File: src/rtl/seg7_pkg.sv
// seg7_pkg
// Shared constants for the seven-segment scan driver:
//   - source-select codes for the word being displayed
//   - active-high hex-to-segment font, bit order {g,f,e,d,c,b,a}
//   - number of scanned digits
package seg7_pkg;

  localparam int NUM_DIGITS = 8;

  localparam logic [2:0] SRC_HEX = 3'd0;
  localparam logic [2:0] SRC_J   = 3'd1;
  localparam logic [2:0] SRC_R   = 3'd2;
  localparam logic [2:0] SRC_I   = 3'd3;
  localparam logic [2:0] SRC_TC  = 3'd4;

  // Entry [h] is the active-high segment pattern for nibble h.
  localparam logic [15:0][6:0] SEG_TABLE = {
    7'h71, 7'h79, 7'h5E, 7'h39,   // F E d C
    7'h7C, 7'h77, 7'h6F, 7'h7F,   // b A 9 8
    7'h07, 7'h7D, 7'h6D, 7'h66,   // 7 6 5 4
    7'h4F, 7'h5B, 7'h06, 7'h3F    // 3 2 1 0
  };

endpackage

File: src/rtl/hex_to_seg7.sv
// hex_to_seg7
// Combinational nibble-to-segment decoder, active-high output.
// Ports:
//   i_nibble  in  4  hex digit value
//   o_seg     out 7  segments {g,f,e,d,c,b,a}, 1 = lit
module hex_to_seg7
  import seg7_pkg::*;
(
  input  logic [3:0] i_nibble,
  output logic [6:0] o_seg
);

  assign o_seg = SEG_TABLE[i_nibble];

endmodule

File: src/rtl/seg7_scan_driver.sv
// seg7_scan_driver
// Time-multiplexes a 32-bit word onto an 8-digit common-anode seven-segment
// display as 8 hex digits. The selected word is snapshotted at every frame
// start so a frame never mixes digits from two different values.
// Ports:
//   clk, reset          system clock, synchronous active-high reset
//   hex_in              disp7seg word
//   stat_j/r/i/tc       instruction-class and cycle counters
//   src_sel             0=hex_in 1=J 2=R 3=I 4=TC, 5-7 behave as 0
//   an[7:0]             digit enables, bit k drives digit k
//   seg[6:0]            segments {g,f,e,d,c,b,a}
//   dp                  decimal point, marks statistics mode on digit 7
//   frame_tick          one-cycle pulse at each frame start
module seg7_scan_driver
  import seg7_pkg::*;
#(
  parameter int REFRESH_DIV   = 100000,
  parameter bit ACTIVE_LOW    = 1'b1,
  parameter bit BLANK_LEADING = 1'b1
) (
  input  logic        clk,
  input  logic        reset,
  input  logic [31:0] hex_in,
  input  logic [31:0] stat_j,
  input  logic [31:0] stat_r,
  input  logic [31:0] stat_i,
  input  logic [31:0] stat_tc,
  input  logic [2:0]  src_sel,
  output logic [7:0]  an,
  output logic [6:0]  seg,
  output logic        dp,
  output logic        frame_tick
);

  localparam int               DIV_W    = (REFRESH_DIV > 2) ? $clog2(REFRESH_DIV) : 1;
  localparam logic [DIV_W-1:0] DIV_LAST = DIV_W'(REFRESH_DIV - 1);
  localparam logic [2:0]       DIG_LAST = 3'(NUM_DIGITS - 1);
  // XOR mask that turns an active-high value into the pin polarity.
  localparam logic             POL      = ACTIVE_LOW;

  logic [DIV_W-1:0] r_div_cnt;
  logic [2:0]       r_dig_idx;
  logic [31:0]      r_shadow;
  logic [2:0]       r_src;

  logic        w_div_wrap;
  logic        w_frame_start;
  logic        w_frame_end;
  logic [2:0]  w_src_eff;
  logic [31:0] w_src_word;
  logic [31:0] w_shifted;
  logic [3:0]  w_nibble;
  logic        w_blank;
  logic [6:0]  w_seg_lit;
  logic [7:0]  w_an_on;
  logic [6:0]  w_seg_on;
  logic        w_dp_on;

  assign w_div_wrap    = (r_div_cnt == DIV_LAST);
  assign w_frame_start = (r_div_cnt == '0) && (r_dig_idx == 3'd0);
  assign w_frame_end   = w_div_wrap && (r_dig_idx == DIG_LAST);

  // Unused select codes fold onto hex_in, so dp also stays off for them.
  always_comb begin
    w_src_eff  = SRC_HEX;
    w_src_word = hex_in;
    case (src_sel)
      SRC_J:   begin w_src_eff = SRC_J;  w_src_word = stat_j;  end
      SRC_R:   begin w_src_eff = SRC_R;  w_src_word = stat_r;  end
      SRC_I:   begin w_src_eff = SRC_I;  w_src_word = stat_i;  end
      SRC_TC:  begin w_src_eff = SRC_TC; w_src_word = stat_tc; end
      default: begin w_src_eff = SRC_HEX; w_src_word = hex_in; end
    endcase
  end

  // Shifting the current digit down to bit 0 gives both its nibble and,
  // via the all-zero test, whether it and every more significant digit
  // are zero (the leading-zero blank condition).
  assign w_shifted = r_shadow >> {r_dig_idx, 2'b00};
  assign w_nibble  = w_shifted[3:0];
  assign w_blank   = BLANK_LEADING && (r_dig_idx != 3'd0) && (w_shifted == 32'd0);

  hex_to_seg7 u_hex_to_seg7 (
    .i_nibble (w_nibble),
    .o_seg    (w_seg_lit)
  );

  assign w_an_on  = w_blank ? 8'h00 : (8'b1 << r_dig_idx);
  assign w_seg_on = w_blank ? 7'h00 : w_seg_lit;
  // dp ignores blanking; with digit 7 blanked its anode is off anyway.
  assign w_dp_on  = (r_dig_idx == DIG_LAST) && (r_src != SRC_HEX);

  always_ff @(posedge clk) begin
    if (reset) begin
      r_div_cnt  <= '0;
      r_dig_idx  <= 3'd0;
      r_shadow   <= 32'd0;
      r_src      <= SRC_HEX;
      frame_tick <= 1'b0;
      an         <= {8{POL}};
      seg        <= {7{POL}};
      dp         <= POL;
    end else begin
      if (w_div_wrap) begin
        r_div_cnt <= '0;
        r_dig_idx <= r_dig_idx + 3'd1;
      end else begin
        r_div_cnt <= r_div_cnt + 1'b1;
      end

      if (w_frame_start) begin
        r_shadow <= w_src_word;
        r_src    <= w_src_eff;
      end

      frame_tick <= w_frame_end;
      an         <= w_an_on  ^ {8{POL}};
      seg        <= w_seg_on ^ {7{POL}};
      dp         <= w_dp_on  ^ POL;
    end
  end

endmodule

File: config.mk
export PLATFORM = asap7
export DESIGN_NAME = seg7_scan_driver
export DESIGN_NICKNAME = d
export VERILOG_FILES = /design/src/rtl/seg7_pkg.sv /design/src/rtl/hex_to_seg7.sv /design/src/rtl/seg7_scan_driver.sv
export SDC_FILE = /design/constraint.sdc
export NUM_CORES = 1
export LEC_CHECK = 0
export ABC_AREA = 1
export BUFFER_PORTS_ARGS = -buffer_cell BUFx2_ASAP7_75t_R
export CAP_MARGIN = 20
export CORE_MARGIN = 2
export CORE_UTILIZATION = 60
export CORNER = WC
export CTS_BUF_LIST = BUFx8_ASAP7_75t_R
export CTS_CLUSTER_DIAMETER = 10
export DETAILED_ROUTE_END_ITERATION = 10
export PLACE_DENSITY_LB_ADDON = 0.12
export SYNTH_ARGS = -nofsm -noshare
export SYNTH_HDL_FRONTEND = slang
export SYNTH_SLANG_ARGS = --single-unit
export TNS_END_PERCENT = 50
File: constraint.sdc
# times in ps, capacitances in fF
create_clock -name clk -period 690 [get_ports clk]
set_clock_uncertainty 20 [all_clocks]
set_input_delay 207 -clock clk [delete_from_list [all_inputs] [get_ports clk]]
set_output_delay 207 -clock clk [all_outputs]
set_load 2 [all_outputs]
# ---- After elaboration in Yosys (flattened, before gate mapping)
# Memory sizes are Yosys's and may differ from the RTL's.
# Cells that the tools add are included.
dict set report word_totals {
  n_memories 1
  out_inout_bits 17
  elab_cells 38
  reg_bits 72
  latch_bits 0
  inputBits 165
  mem_bits_rw 0
  mem_bits_ro 112
}
# name depth word_bits read_ports rd_clocked_by_memory_dff wr line_no
set memory_table {}
lappend memory_table {{(no name shown)} 16 7 1 0 0 hex_to_seg7.sv:13} ;# assign o_seg = SEG_TABLE[i_nibble];
dict set report op_classes {
  multipliers 0
  n_eq_ne 6
  n_bitwise 3
  reduce_logical 10
  shift 2
  n_lt_le_gt_ge 1
  add_sub_neg 2
  mux 5
  div 0
}
# op n
set ops {}
lappend ops {{case mux 32 bit (4 select lines)} 1}
lappend ops {{zero test 32 bit} 1}
lappend ops {{>> shifter 32 x 5 -> 32 bit} 1}
lappend ops {{adder 17 x 1 -> 17 bit (second input constant)} 1}
lappend ops {{== test 17 bit (second input constant)} 1}
lappend ops {{zero test 17 bit} 1}
lappend ops {{2-to-1 mux 7 bit} 2}
lappend ops {{case mux 3 bit (4 select lines)} 1}
lappend ops {{2-to-1 mux 8 bit} 1}
lappend ops {{NOT 8 bit} 1}
lappend ops {{left shift 1 x 3 -> 8 bit (first input constant)} 1}
lappend ops {{NOT 7 bit} 1}
lappend ops {{== test 3 x 2 -> 1 bit (second input constant)} 2}
lappend ops {{== test 3 bit (second input constant)} 2}
lappend ops {{nonzero test 3 bit} 2}
lappend ops {{less-than comparator 4 x 5 -> 1 bit (second input constant)} 1}
lappend ops {{logical AND 1 bit} 4}
lappend ops {{adder 3 x 1 -> 3 bit (second input constant)} 1}
lappend ops {{== test 3 x 1 -> 1 bit (second input constant)} 1}
lappend ops {{zero test 3 bit} 1}
lappend ops {{OR reduction 2 bit} 1}
lappend ops {{NOT 1 bit} 1}

# ---- Depth between registers and ports, before layout
# Gate-level depths: netlist (run 1).
dict set report depth {
  ltp_word 5
  depth_mapped 12
  ltp_nobuf 11
}

# ---- Hierarchy
# Synthesis (run 1) repeated with hierarchy kept, for this count alone.
dict set report hier_totals {
  cells_unflattened 842
  hier_area_um2 94.916
}
# module n_inst area_each_um2 cells_per_inst seq_area_each_um2
set by_module_without_submodules {}
lappend by_module_without_submodules {seg7_scan_driver 1 90.250 801 20.995}
lappend by_module_without_submodules {hex_to_seg7 1 4.666 41 0.000}

# ---- Worst setup path before layout (run 1)
# No wires, ideal clock.
dict set report synth_path {
  path_type {input to register}
  from {input src_sel[0]}
  to {register r_shadow[15]}
  n_path_buf 2
  required_time_ps 640.1
  setup_ps 29.9
  setup_slack_ps 128.3
  cell_stages 8
  arrival_time_ps 511.8
  path_cell_list {INVx1 NOR2x1 OR3x1 BUFx2 BUFx2 NOR2x1 OAI21x1 AOI21x1}
}
dict set report synth_via {
  elab_chain_cells 2
  word_cells_on_any_way 5
  classes_between {eq/ne (4); mux (1)}
}
# item line_no
set synth_lines {}
lappend synth_lines {{from (decl)} seg7_scan_driver.sv:28} ;# input logic [2:0] src_sel,
lappend synth_lines {{== test 3 bit, or another cell as far along} seg7_scan_driver.sv:67} ;# case (src_sel)
lappend synth_lines {{case mux 32 bit (4 select lines) (*)} seg7_scan_driver.sv:67}
lappend synth_lines {{to (signal assigned)} seg7_scan_driver.sv:112} ;# r_shadow <= w_src_word;
lappend synth_lines {{to (decl)} seg7_scan_driver.sv:43} ;# logic [31:0] r_shadow;
# Every way passes the cells marked *; elsewhere a longest branch is shown, timed or not.
# A chain may end at the register's enable or synchronous reset.

# ---- Worst setup path in the final report (run 1)
dict set report layout_path {
  from {register r_dig_idx[0]}
  to {register an[6]}
}
dict set report layout_via {
  elab_chain_cells 5
  word_cells_on_any_way 7
  classes_between {shift (2); mux (1); bitwise (1); reduce/logical (3)}
}
# item line_no
set layout_lines {}
lappend layout_lines {{from (decl)} seg7_scan_driver.sv:42} ;# logic [2:0] r_dig_idx;
lappend layout_lines {{from (signal assigned)} seg7_scan_driver.sv:106} ;# r_dig_idx <= r_dig_idx + 3'd1;
lappend layout_lines {{>> shifter 32 x 5 -> 32 bit} seg7_scan_driver.sv:79} ;# assign w_shifted = r_shadow >> {r_dig_idx, 2'b00};
lappend layout_lines {{zero test 32 bit} seg7_scan_driver.sv:81} ;# assign w_blank = BLANK_LEADING && (r_dig_idx != 3'd0) && (w_shifted == 32'd0);
lappend layout_lines {{logical AND 1 bit} seg7_scan_driver.sv:81}
lappend layout_lines {{2-to-1 mux 8 bit (*)} seg7_scan_driver.sv:88} ;# assign w_an_on = w_blank ? 8'h00 : (8'b1 << r_dig_idx);
lappend layout_lines {{NOT 8 bit (no line) (*)} --}
lappend layout_lines {{to (signal assigned)} seg7_scan_driver.sv:100} ;# an <= {8{POL}};
lappend layout_lines {{to (signal assigned)} seg7_scan_driver.sv:117} ;# an <= w_an_on ^ {8{POL}};
lappend layout_lines {{to (decl)} seg7_scan_driver.sv:29} ;# output logic [7:0] an,
# Marks and branches as above.

==> reports/summary.txt, run 1 <==
DRT
---------------------------------------------------------------------------------
M4 wire length .....................................................       350 um
Detailed Routing Iterations Pass 1 .................................            4
Detail Route M3 WL .................................................       838 um
WL final ...........................................................      2000 um
Overall via count from detail_route ................................        6,745
Routed Antenna Nets ................................................            0
DRC marker count from the first detailed-route iteration ...........          183
Number of vias per cell after detailed routing .....................         6.64
Detail-routed net length per standard cell .........................      1.97 um
# DRC ..............................................................            0
M2 layer wirelength in the final routing ...........................       720 um

PLACED DESIGN
---------------------------------------------------------------------------------
Routability cong. ..................................................        0.583
Total of buffers placed on input and output ports ..................          181
Number of cells in the design after placement ......................        1,000
Half-perimeter wire length after placement .........................      1730 um
Area after detailed placement ......................................    98.0 um^2

CLOCK TREE
---------------------------------------------------------------------------------
Post-cts sizing count ..............................................            0
TritonCTS clock tree ...............................................         done
Clock Tree Buf Depth ...............................................            2
Number of buffers added for setup after CTS ........................            0
Hold-fix buffers at CTS ............................................            0
Source-to-sink clock delay at the later pin of the worst-skew pair .        77 ps
Clock slew at reported path FFs ....................................        25 ps
TritonCTS Buffers ..................................................            9
Clk sinks ..........................................................           72
H-tree depth .......................................................            3
Clk Tree Root Cell ................................................. BUFx8_ASAP7_75t_R

STA
---------------------------------------------------------------------------------
Slew @ Worst Pin ...................................................       227 ps
RSZ-0062 raised after global routing ...............................        false
Number of setup violations in the final report .....................            0
Final hold viol count ..............................................            0
Final-layout setup total negative slack ............................         0 ps
Final period utilization ...........................................        87.0%
Number of pins exceeding their max-slew limit in the final report ..            0
Achievable frequency ...............................................     1670 MHz
Final critical-path required period ................................       601 ps
Headroom to the max-slew limit .....................................        29.2%

LOGIC SYNTHESIS
---------------------------------------------------------------------------------
Commonest cells in the netlist ..................................... 91 x INVx1_ASAP7_75t_R, 80 x NOR2x1_ASAP7_75t_R, 72 x DFFHQNx1_ASAP7_75t_R
Post-synthesis async set-or-reset flop share .......................           0%
Number of nets in the synthesized netlist ..........................          928
Synth Warn # .......................................................            1
Count of different cell masters after synthesis ....................           31
Post-synthesis sequential area ratio ...............................        24.7%
Share of Yosys cell area claimed by the top area cell type .........        24.7%
Total standard cell area after synthesis ...........................    84.9 um^2
Predominant post-synthesis flop cell ............................... DFFHQNx1_ASAP7_75t_R
Most frequently used cell type in the post-synthesis netlist ....... INVx1_ASAP7_75t_R
Total of flip-flops plus latches after synthesis ...................           72
Post-Synthesis Cells ...............................................          763
Average cell area after synthesis ..................................   0.111 um^2
Post-synth top area cell ........................................... DFFHQNx1_ASAP7_75t_R
Dominant cells by area after synthesis ............................. DFFHQNx1_ASAP7_75t_R 25%, AOI21x1_ASAP7_75t_R 8.5%, NOR2x1_ASAP7_75t_R 8.2%

GLOBAL ROUTING
---------------------------------------------------------------------------------
Via count of the first global-routing pass .........................        6,356
Largest net degree at the start of global routing ..................           36
First-pass GRT wire length .........................................      3160 um
GRT Resource Usage Total ...........................................        9.68%
Total congestion overflow after global routing .....................            0

FLOORPLANNING
---------------------------------------------------------------------------------
Std-Cell Rows ......................................................           43
Top-level I/O count ................................................          182
Area of the core ...................................................     137 um^2
Die Wd .............................................................      15.9 um
Vertical extent of the die .........................................      15.9 um
Initial core utilization ...........................................        61.8%
Die Footprint ......................................................     253 um^2

POWER
---------------------------------------------------------------------------------
Lkg Pwr ............................................................      1230 nW
Total power divided by cell area ................................... 2750 mW/mm^2
Maximum vdd drop ...................................................      1.46 mV
Design Power .......................................................     0.276 mW

LAYOUT
---------------------------------------------------------------------------------
Post-Layout Inst Area ..............................................     100 um^2
Cell Count, Final, Fillers Out .....................................        1,016
Syn-to-layout area delta ...........................................        18.1%
Inserted Diodes ....................................................            0
Layout filler cell count ...........................................          760
Number of nets in the layout .......................................        1,090
Fraction of final layout cells with drive strength greater than 1 ..        31.2%

WORST SETUP PATH
---------------------------------------------------------------------------------
Register-to-register path setup slack ..............................        89 ps
R2r endpoint .......................................................        an[6]
Required time at the endpoint of the critical path .................       719 ps
Cells on worst reg2reg path ........................................           10
Setup crit end kind ................................................     register
Arr. time, crit path ...............................................       630 ps
Kind of start point of the critical path ...........................     register
R2r startpoint ..................................................... r_dig_idx[0]
Path type of the worst setup path .................................. register to register
Largest fanout of any net on the critical path .....................           27

RUN
---------------------------------------------------------------------------------
Max-capacitance violation count ....................................            0

MIN PATH
---------------------------------------------------------------------------------
HP Start ........................................................... r_div_cnt[10]
Hold Path End ...................................................... r_div_cnt[10]
Hold WC Path Type .................................................. register to register
Worst hold path depth ..............................................            1

OUTCOME
---------------------------------------------------------------------------------
Status ............................................................. finished clean

==> how the worst max path moves through the flow <==
stage | startpoint | to | slack, ps | depth (start not counted)
finish | r_dig_idx[0] | an[6] | 89 | 10
global route | r_dig_idx[0] | an[2] | 62 | 10
CTS | r_dig_idx[0] | an[6] | 87 | 10
global placement | src_sel[0] | r_shadow[4] | 79 | 8
detailed placement | src_sel[0] | r_shadow[1] | 72 | 8
floorplan | src_sel[0] | r_shadow[15] | 128 | 8
==> per-layer routing <==
layer  vias up  global-route usage (%)
M1        2857                       -
M2        3418                    19.3
M3         399                    17.1
M4          69                    8.39
M5           2                    3.23
M6           0                       0
M7           -                       0
==> stage by stage <==
step                utilization [%]  worst slack [ps]  hold slack (ps)
CTS                            73.0              87.1             78.7
floorplan                         -               128             69.4
finish                         73.0              89.4             78.0
global route                   73.0              62.2             84.2
global placement               71.4              78.5             74.7
detailed placement             71.4              72.3             77.2
==> area by class of cell <==
| type | instances | area [um^2] | share of cell area, % |
|---|---|---|---|
| clock buffer | 10 | 1.75 | 1.74 |
| tap | 86 | 2.51 | 2.50 |
| clock inverter | 6 | 0.525 | 0.523 |
| timing repair buffer | 196 | 14.4 | 14.4 |
| multi-input combinational | 552 | 55.9 | 55.7 |
| sequential | 72 | 21.0 | 20.9 |
| inverter | 94 | 4.21 | 4.20 |
==> cells by family after synthesis <==
family                    Yosys count  synth area share [%]
xor gates and xnor gates            3                 0.567
and+or+nand+nor                   337                  36.9
buffers and inverters             139                  9.45
DFF                                72                  24.7
AOI/OAI and AO/OA                 212                  28.4
==> critical path: stages, from the launching register on <==
cell and delay, ps:
DFFHQNx2_ASAP7_75t_R 117, BUFx3_ASAP7_75t_R 77, NAND2x1_ASAP7_75t_R 56, AOI21x1_ASAP7_75t_R 30, OAI21x1_ASAP7_75t_R 39, NAND2x2_ASAP7_75t_R 41
INVx2_ASAP7_75t_R 49, NAND3x1_ASAP7_75t_R 25, NOR2x1_ASAP7_75t_R 57, AOI21x1_ASAP7_75t_R 33, NAND2x1_ASAP7_75t_R 22
==> placed cells by master (no fill, tap or decap), types with 5 or more instances in the layout <==
master / n
AND2x2_ASAP7_75t_R: 55
AND3x1_ASAP7_75t_R: 55
DFFHQNx1_ASAP7_75t_R: 71
AO21x1_ASAP7_75t_R: 46
AOI21x1_ASAP7_75t_R: 62
BUFx2_ASAP7_75t_R: 192
BUFx8_ASAP7_75t_R: 10
NOR2x1_ASAP7_75t_R: 80
AO22x1_ASAP7_75t_R: 32
OA21x2_ASAP7_75t_R: 6
OAI21x1_ASAP7_75t_R: 58
OR3x1_ASAP7_75t_R: 43
INVx1_ASAP7_75t_R: 91
AND4x1_ASAP7_75t_R: 5
NAND2x1_ASAP7_75t_R: 71
NAND3x1_ASAP7_75t_R: 14
==> registers in the layout (all words and copies together) (netlist names) <==
signal / flops
an: 8
seg: 7
frame_tick: 1
r_dig_idx: 3
dp: 1
r_div_cnt: 17
r_src: 3
r_shadow: 32
==> power breakdown <==
part | switching, mW | total [mW] | internal (mW)
logic | 0.0458 | 0.0854 | 0.0387
clock network | 0.0379 | 0.0798 | 0.0419
registers | 0.00448 | 0.111 | 0.106
total | 0.0882 | 0.276 | 0.187
No activity file was read; power rests on OpenSTA's default activity.
==> run 2: changes to the inputs <==
--- a/config.mk
+++ b/config.mk
@@ -9,7 +9,7 @@
 export BUFFER_PORTS_ARGS = -buffer_cell BUFx2_ASAP7_75t_R
 export CAP_MARGIN = 20
 export CORE_MARGIN = 2
-export CORE_UTILIZATION = 60
+export CORE_UTILIZATION = 25
 export CORNER = WC
 export CTS_BUF_LIST = BUFx8_ASAP7_75t_R
 export CTS_CLUSTER_DIAMETER = 10
==> reports/summary.txt, run 2 (synthesis gave the netlist of run 1 again) <==
POWER
----------------------------------------------------------------------------------
Lkg Pwr .............................................................      1230 nW
Maximum vdd drop ....................................................     0.809 mV
Total power divided by cell area .................................... 2730 mW/mm^2

CLOCK TREE
----------------------------------------------------------------------------------
Post-cts sizing count ...............................................            0
Clk Tree Root Cell .................................................. BUFx8_ASAP7_75t_R
Hold-fix buffers at CTS .............................................            0
Clk sinks ...........................................................           72
TritonCTS Buffers ...................................................            9
H-tree depth ........................................................            3
Clock slew at reported path FFs .....................................        25 ps
Source-to-sink clock delay at the later pin of the worst-skew pair ..        78 ps
Clock Tree Buf Depth ................................................            2
TritonCTS clock tree ................................................         done
Number of buffers added for setup after CTS .........................            0

STA
----------------------------------------------------------------------------------
Final WS setup ......................................................       100 ps
RSZ-0062 raised after global routing ................................        false
Number of pins exceeding their max-slew limit in the final report ...            0
Number of setup violations in the final report ......................            0
Headroom to the max-slew limit ......................................        24.6%
Final critical-path required period .................................       590 ps
Final period utilization ............................................        85.4%
Final-layout setup total negative slack .............................         0 ps
Slew @ Worst Pin ....................................................       241 ps
Achievable frequency ................................................     1700 MHz
Final hold viol count ...............................................            0

LAYOUT
----------------------------------------------------------------------------------
Most common library cell in the layout ignoring fill and taps ....... BUFx2_ASAP7_75t_R
Number of nets in the layout ........................................        1,092
Area of the multi-input gates .......................................    55.9 um^2
Inserted Diodes .....................................................            0
Largest registers ................................................... r_shadow: 32 flops, r_div_cnt: 17 flops, an: 8 flops
Most frequent cells in the layout ................................... 190 x BUFx2_ASAP7_75t_R, 91 x INVx1_ASAP7_75t_R, 80 x NOR2x1_ASAP7_75t_R
Flip-flop count of the largest register, all copies and words added .           32
Fraction of final layout cells with drive strength greater than 1 ...        31.3%
FF+latch area .......................................................    21.0 um^2
Syn-to-layout area delta ............................................        20.3%
Register with the most flip-flops ...................................     r_shadow
Layout filler cell count ............................................        1,756

WORST SETUP PATH
----------------------------------------------------------------------------------
Path type of the worst setup path ................................... register to register
Arr. time, crit path ................................................       621 ps
Cell type group with the largest total delay on the critical path ... simple AND/OR/NAND/NOR gates
Slowest library cell on the worst path .............................. DFFHQNx2_ASAP7_75t_R
Buffering stage count on the worst path with inverters included .....            1
Kind of start point of the critical path ............................     register
Largest fanout of any net on the critical path ......................           28
Required time at the endpoint of the critical path ..................       721 ps
Setup crit end kind .................................................     register
Chain of cells forming the critical path ............................ BUFx3 -> AND2x2 -> OAI21x1 -> NAND2x1 -> NOR2x1 -> NOR2x2 -> NAND3x1 -> NOR2x1 -> AOI21x1 -> NAND2x1
Largest stage delay on the critical path ............................       102 ps

DRT
----------------------------------------------------------------------------------
Number of vias per cell after detailed routing ......................         6.18
# DRC ...............................................................            0
Detailed Routing Iterations Pass 1 ..................................            4
Routed Antenna Nets .................................................            0
WL final ............................................................      2450 um
DRC marker count from the first detailed-route iteration ............           98
Detail-routed net length per standard cell ..........................      2.30 um
Overall via count from detail_route .................................        6,586

FLOORPLANNING
----------------------------------------------------------------------------------
Vertical extent of the die ..........................................      22.4 um
Std-Cell Rows .......................................................           67
Die Wd ..............................................................      22.4 um
Area of the core ....................................................     332 um^2
Top-level I/O count .................................................          182
Initial core utilization ............................................        25.6%
Die Footprint .......................................................     503 um^2

GLOBAL ROUTING
----------------------------------------------------------------------------------
GRT Resource Usage Total ............................................        5.80%
Largest net degree at the start of global routing ...................           36
First-pass GRT wire length ..........................................      3660 um
Total congestion overflow after global routing ......................            0
Via count of the first global-routing pass ..........................        6,236

PLACED DESIGN
----------------------------------------------------------------------------------
Total of buffers placed on input and output ports ...................          181
Half-perimeter wire length after placement ..........................      2070 um
Routability cong. ...................................................        0.564
Setup slack at placement ............................................      99.8 ps

RUN
----------------------------------------------------------------------------------
Max-capacitance violation count .....................................            0

MIN PATH
----------------------------------------------------------------------------------
Hold WC Path Type ................................................... register to register

OUTCOME
----------------------------------------------------------------------------------
Status .............................................................. finished clean

-- run 2: final timing paths --
| check | endpoint | slack [ps] | cells past startpoint | from |
|---|---|---|---|---|
| min reg2reg | r_div_cnt[10] | 74 | 1 | r_div_cnt[10] |
| max | an[6] | 100 | 10 | r_dig_idx[0] |
| max reg2reg | an[6] | 100 | 10 | r_dig_idx[0] |
| min | r_div_cnt[10] | 74 | 1 | r_div_cnt[10] |
-- run 2: per-layer routing --
| metal | GRT usage [%] | vias to the layer above | routed length (um) |
|---|---|---|---|
| M4 | 5.82 | 83 | 444 |
| M1 | - | 2861 | - |
| M7 | 0 | - | 0 |
| M2 | 12.5 | 3342 | 1030 |
| M3 | 8.83 | 300 | 887 |
| M5 | 1.82 | 0 | 92 |
| M6 | 0 | 0 | 0 |
-- run 2: cell type report --
class | instances | area share (%)
clock buffer | 10 | 1.71
clock inverter | 6 | 0.714
inverter | 94 | 4.13
multi-input combinational | 552 | 54.7
sequential | 72 | 20.6
tap | 134 | 3.83
timing repair buffer | 198 | 14.3
-- run 2: metrics by stage --
step | hold slack [ps] | instances | instance area, um^2 | total power [mW] | utilization, %
2_1_floorplan | 69.4 | 763 | 84.9 | 0.180 | -
3_3_place_gp | 74.1 | 1050 | 99.6 | 0.202 | 30.0
3_5_place_dp | 73.6 | 1050 | 99.6 | 0.202 | 30.0
4_1_cts | 74.6 | 1066 | 102 | 0.283 | 30.7
5_1_grt | 78.5 | 1066 | 102 | 0.291 | 30.7
6_report | 73.5 | 1066 | 102 | 0.279 | 30.7
-- run 2: worst register-to-register path: cells and delay by family (launching register included) --
kind,cells,stage delay [ps]
AOI/OAI and AO/OA,2,51
buffers and inverters,1,85
DFF,1,102
and+or+nand+nor,7,305
-- run 2: power by group --
group	internal [mW]	switching [mW]
Combinational	0.0389	0.0463
Sequential	0.106	0.00465
Clock	0.0419	0.0397
==> run 3: changes to the inputs <==
--- a/config.mk
+++ b/config.mk
@@ -6,7 +6,6 @@
 export NUM_CORES = 1
 export LEC_CHECK = 0
 export ABC_AREA = 1
-export BUFFER_PORTS_ARGS = -buffer_cell BUFx2_ASAP7_75t_R
 export CAP_MARGIN = 20
 export CORE_MARGIN = 2
 export CORE_UTILIZATION = 25
@@ -14,6 +13,8 @@
 export CTS_BUF_LIST = BUFx8_ASAP7_75t_R
 export CTS_CLUSTER_DIAMETER = 10
 export DETAILED_ROUTE_END_ITERATION = 10
+export DONT_BUFFER_PORTS = 1
+export GPL_TIMING_DRIVEN = 0
 export PLACE_DENSITY_LB_ADDON = 0.12
 export SYNTH_ARGS = -nofsm -noshare
 export SYNTH_HDL_FRONTEND = slang
==> reports/summary.txt, run 3 (synthesis gave the netlist of run 1 again) <==
CLOCK TREE
----------------------------------------------------------------------------------
Clk sinks ...........................................................           72
TritonCTS clock tree ................................................         done
Hold-fix buffers at CTS .............................................            0
H-tree depth ........................................................            3
Source-to-sink clock delay at the later pin of the worst-skew pair ..        81 ps
Clock Tree Buf Depth ................................................            2
TritonCTS Buffers ...................................................            9
Clk Tree Root Cell .................................................. BUFx8_ASAP7_75t_R
Clock slew at reported path FFs .....................................        30 ps
Post-cts sizing count ...............................................            0
Number of buffers added for setup after CTS .........................            0

WORST SETUP PATH
----------------------------------------------------------------------------------
Largest fanout of any net on the critical path ......................           10
Chain of cells forming the critical path ............................ INVx1 -> NOR2x1 -> OR3x1 -> BUFx2 -> BUFx2 -> NOR2x1 -> OAI21x1 -> AOI21x1
Required time at the endpoint of the critical path ..................       724 ps
Kind of start point of the critical path ............................    input pin
Largest stage delay on the critical path ............................        86 ps
Setup crit end kind .................................................     register
Arr. time, crit path ................................................       576 ps
Path type of the worst setup path ................................... input pin to register
Slowest library cell on the worst path .............................. NOR2x1_ASAP7_75t_R

DRT
----------------------------------------------------------------------------------
Routed Antenna Nets .................................................            0
WL final ............................................................      2430 um
Detail-routed net length per standard cell ..........................      2.66 um
DRC marker count from the first detailed-route iteration ............           93
Overall via count from detail_route .................................        6,069
# DRC ...............................................................            0
Detailed Routing Iterations Pass 1 ..................................            4
Number of vias per cell after detailed routing ......................         6.65

PLACED DESIGN
----------------------------------------------------------------------------------
Half-perimeter wire length after placement ..........................      2110 um
Number of cells in the design after placement .......................          897
Total of buffers placed on input and output ports ...................            0
Routability cong. ...................................................        0.585

LAYOUT
----------------------------------------------------------------------------------
Most frequent cells in the layout ................................... 91 x INVx1_ASAP7_75t_R, 80 x NOR2x1_ASAP7_75t_R, 72 x DFFHQNx1_ASAP7_75t_R
Cell Count, Final, Fillers Out ......................................          913
Inserted Diodes .....................................................            0
Syn-to-layout area delta ............................................        8.12%
Most common library cell in the layout ignoring fill and taps ....... INVx1_ASAP7_75t_R
Fraction of final layout cells with drive strength greater than 1 ...        17.7%
Flip-flop count of the largest register, all copies and words added .           32
Number of nets in the layout ........................................          939
Largest registers ................................................... r_shadow: 32 flops, r_div_cnt: 17 flops, an: 8 flops
Register with the most flip-flops ...................................     r_shadow
Final cell utilization of the core ..................................        27.6%

STA
----------------------------------------------------------------------------------
Headroom to the max-slew limit ......................................        54.4%
Slew @ Worst Pin ....................................................       146 ps
Final critical-path required period .................................       543 ps
Number of pins exceeding their max-slew limit in the final report ...            0
RSZ-0062 raised after global routing ................................        false
Achievable frequency ................................................     1840 MHz
Final hold viol count ...............................................            0
Number of setup violations in the final report ......................            0
Final-layout setup total negative slack .............................         0 ps
Final period utilization ............................................        78.6%

FLOORPLANNING
----------------------------------------------------------------------------------
Std-Cell Rows .......................................................           67
Die Footprint .......................................................     503 um^2
Vertical extent of the die ..........................................      22.4 um
Top-level I/O count .................................................          182
Die Wd ..............................................................      22.4 um
Area of the core ....................................................     332 um^2
Initial core utilization ............................................        25.6%

OUTCOME
----------------------------------------------------------------------------------
Status .............................................................. finished clean

POWER
----------------------------------------------------------------------------------
Total power divided by cell area .................................... 2980 mW/mm^2
Maximum vdd drop ....................................................     0.783 mV
Sequential fraction of design power .................................        40.4%
Internal ............................................................     0.177 mW
Combinational power share ...........................................        27.3%
Lkg Pwr .............................................................      1110 nW
Net switching share of the total power ..............................        35.0%
Clock share of power ................................................        32.3%
Reported net switching power ........................................    0.0958 mW

GLOBAL ROUTING
----------------------------------------------------------------------------------
Largest net degree at the start of global routing ...................           17
Total congestion overflow after global routing ......................            0
First-pass GRT wire length ..........................................      3600 um
Via count of the first global-routing pass ..........................        6,090
GRT Resource Usage Total ............................................        5.79%

MIN PATH
----------------------------------------------------------------------------------
Hold WC Path Type ................................................... register to register

RUN
----------------------------------------------------------------------------------
Max-capacitance violation count .....................................            0

## run 3: changes by cell type in the layout (fill, tap and decap cells not counted), sizes merged
| cell | before | now |
|---|---|---|
| BUF | 208 | 54 |
| CKINVDC | 1 | 3 |
| INV | 99 | 98 |
## run 3: worst paths after layout
| path | from | endpoint | slack, ps | cells past startpoint |
|---|---|---|---|---|
| setup reg to reg | r_dig_idx[0] | seg[5] | 148 | 10 |
| hold reg to reg | r_div_cnt[10] | r_div_cnt[10] | 75 | 1 |
| hold / removal | r_div_cnt[10] | r_div_cnt[10] | 75 | 1 |
| setup / recovery | src_sel[0] | r_shadow[21] | 147 | 8 |
## run 3: power by group through the flow
stage / clock network (mW) / registers (mW) / logic, mW
finish: 0.0885 / 0.111 / 0.0747
global route: 0.0947 / 0.111 / 0.0801
global placement: 0 / 0.114 / 0.0759
detailed placement: 0 / 0.114 / 0.0760
CTS: 0.0914 / 0.111 / 0.0761
floorplan: 0 / 0.113 / 0.0672
## run 3: layout make-up
| cell class | count | area, um^2 |
|---|---|---|
| buffer | 45 | 3.81 |
| clock buffer | 9 | 1.57 |
| clock inverter | 7 | 1.41 |
| fill | 1640 | 240 |
| inverter | 94 | 4.21 |
| multi-input combinational | 552 | 55.9 |
| sequential | 72 | 21.0 |
| tap | 134 | 3.91 |
## run 3: per-layer routing
metal / track usage, % / routed length [um]
M2: 12.5 / 1010
M3: 9.28 / 930
M4: 4.91 / 387
M5: 2.13 / 110
M6: 0 / 0
M7: 0 / 0
## run 3: worst max-delay path: cells and delay by family
family	cells	cell delay [ps]
buffers and inverters	3	147
AO/OA/AOI/OAI	2	44
AND/OR/NAND/NOR	3	174
## run 3: metrics by stage
stage | hold slack (ps) | power [mW] | instance area (um^2) | worst slack [ps]
global placement | 75.8 | 0.190 | 88.8 | 60.8
detailed placement | 76.2 | 0.190 | 88.8 | 64.0
floorplan | 69.4 | 0.180 | 84.9 | 128
finish | 74.8 | 0.274 | 91.8 | 147
CTS | 76.6 | 0.278 | 91.8 | 141
global route | 80.8 | 0.286 | 91.8 | 120
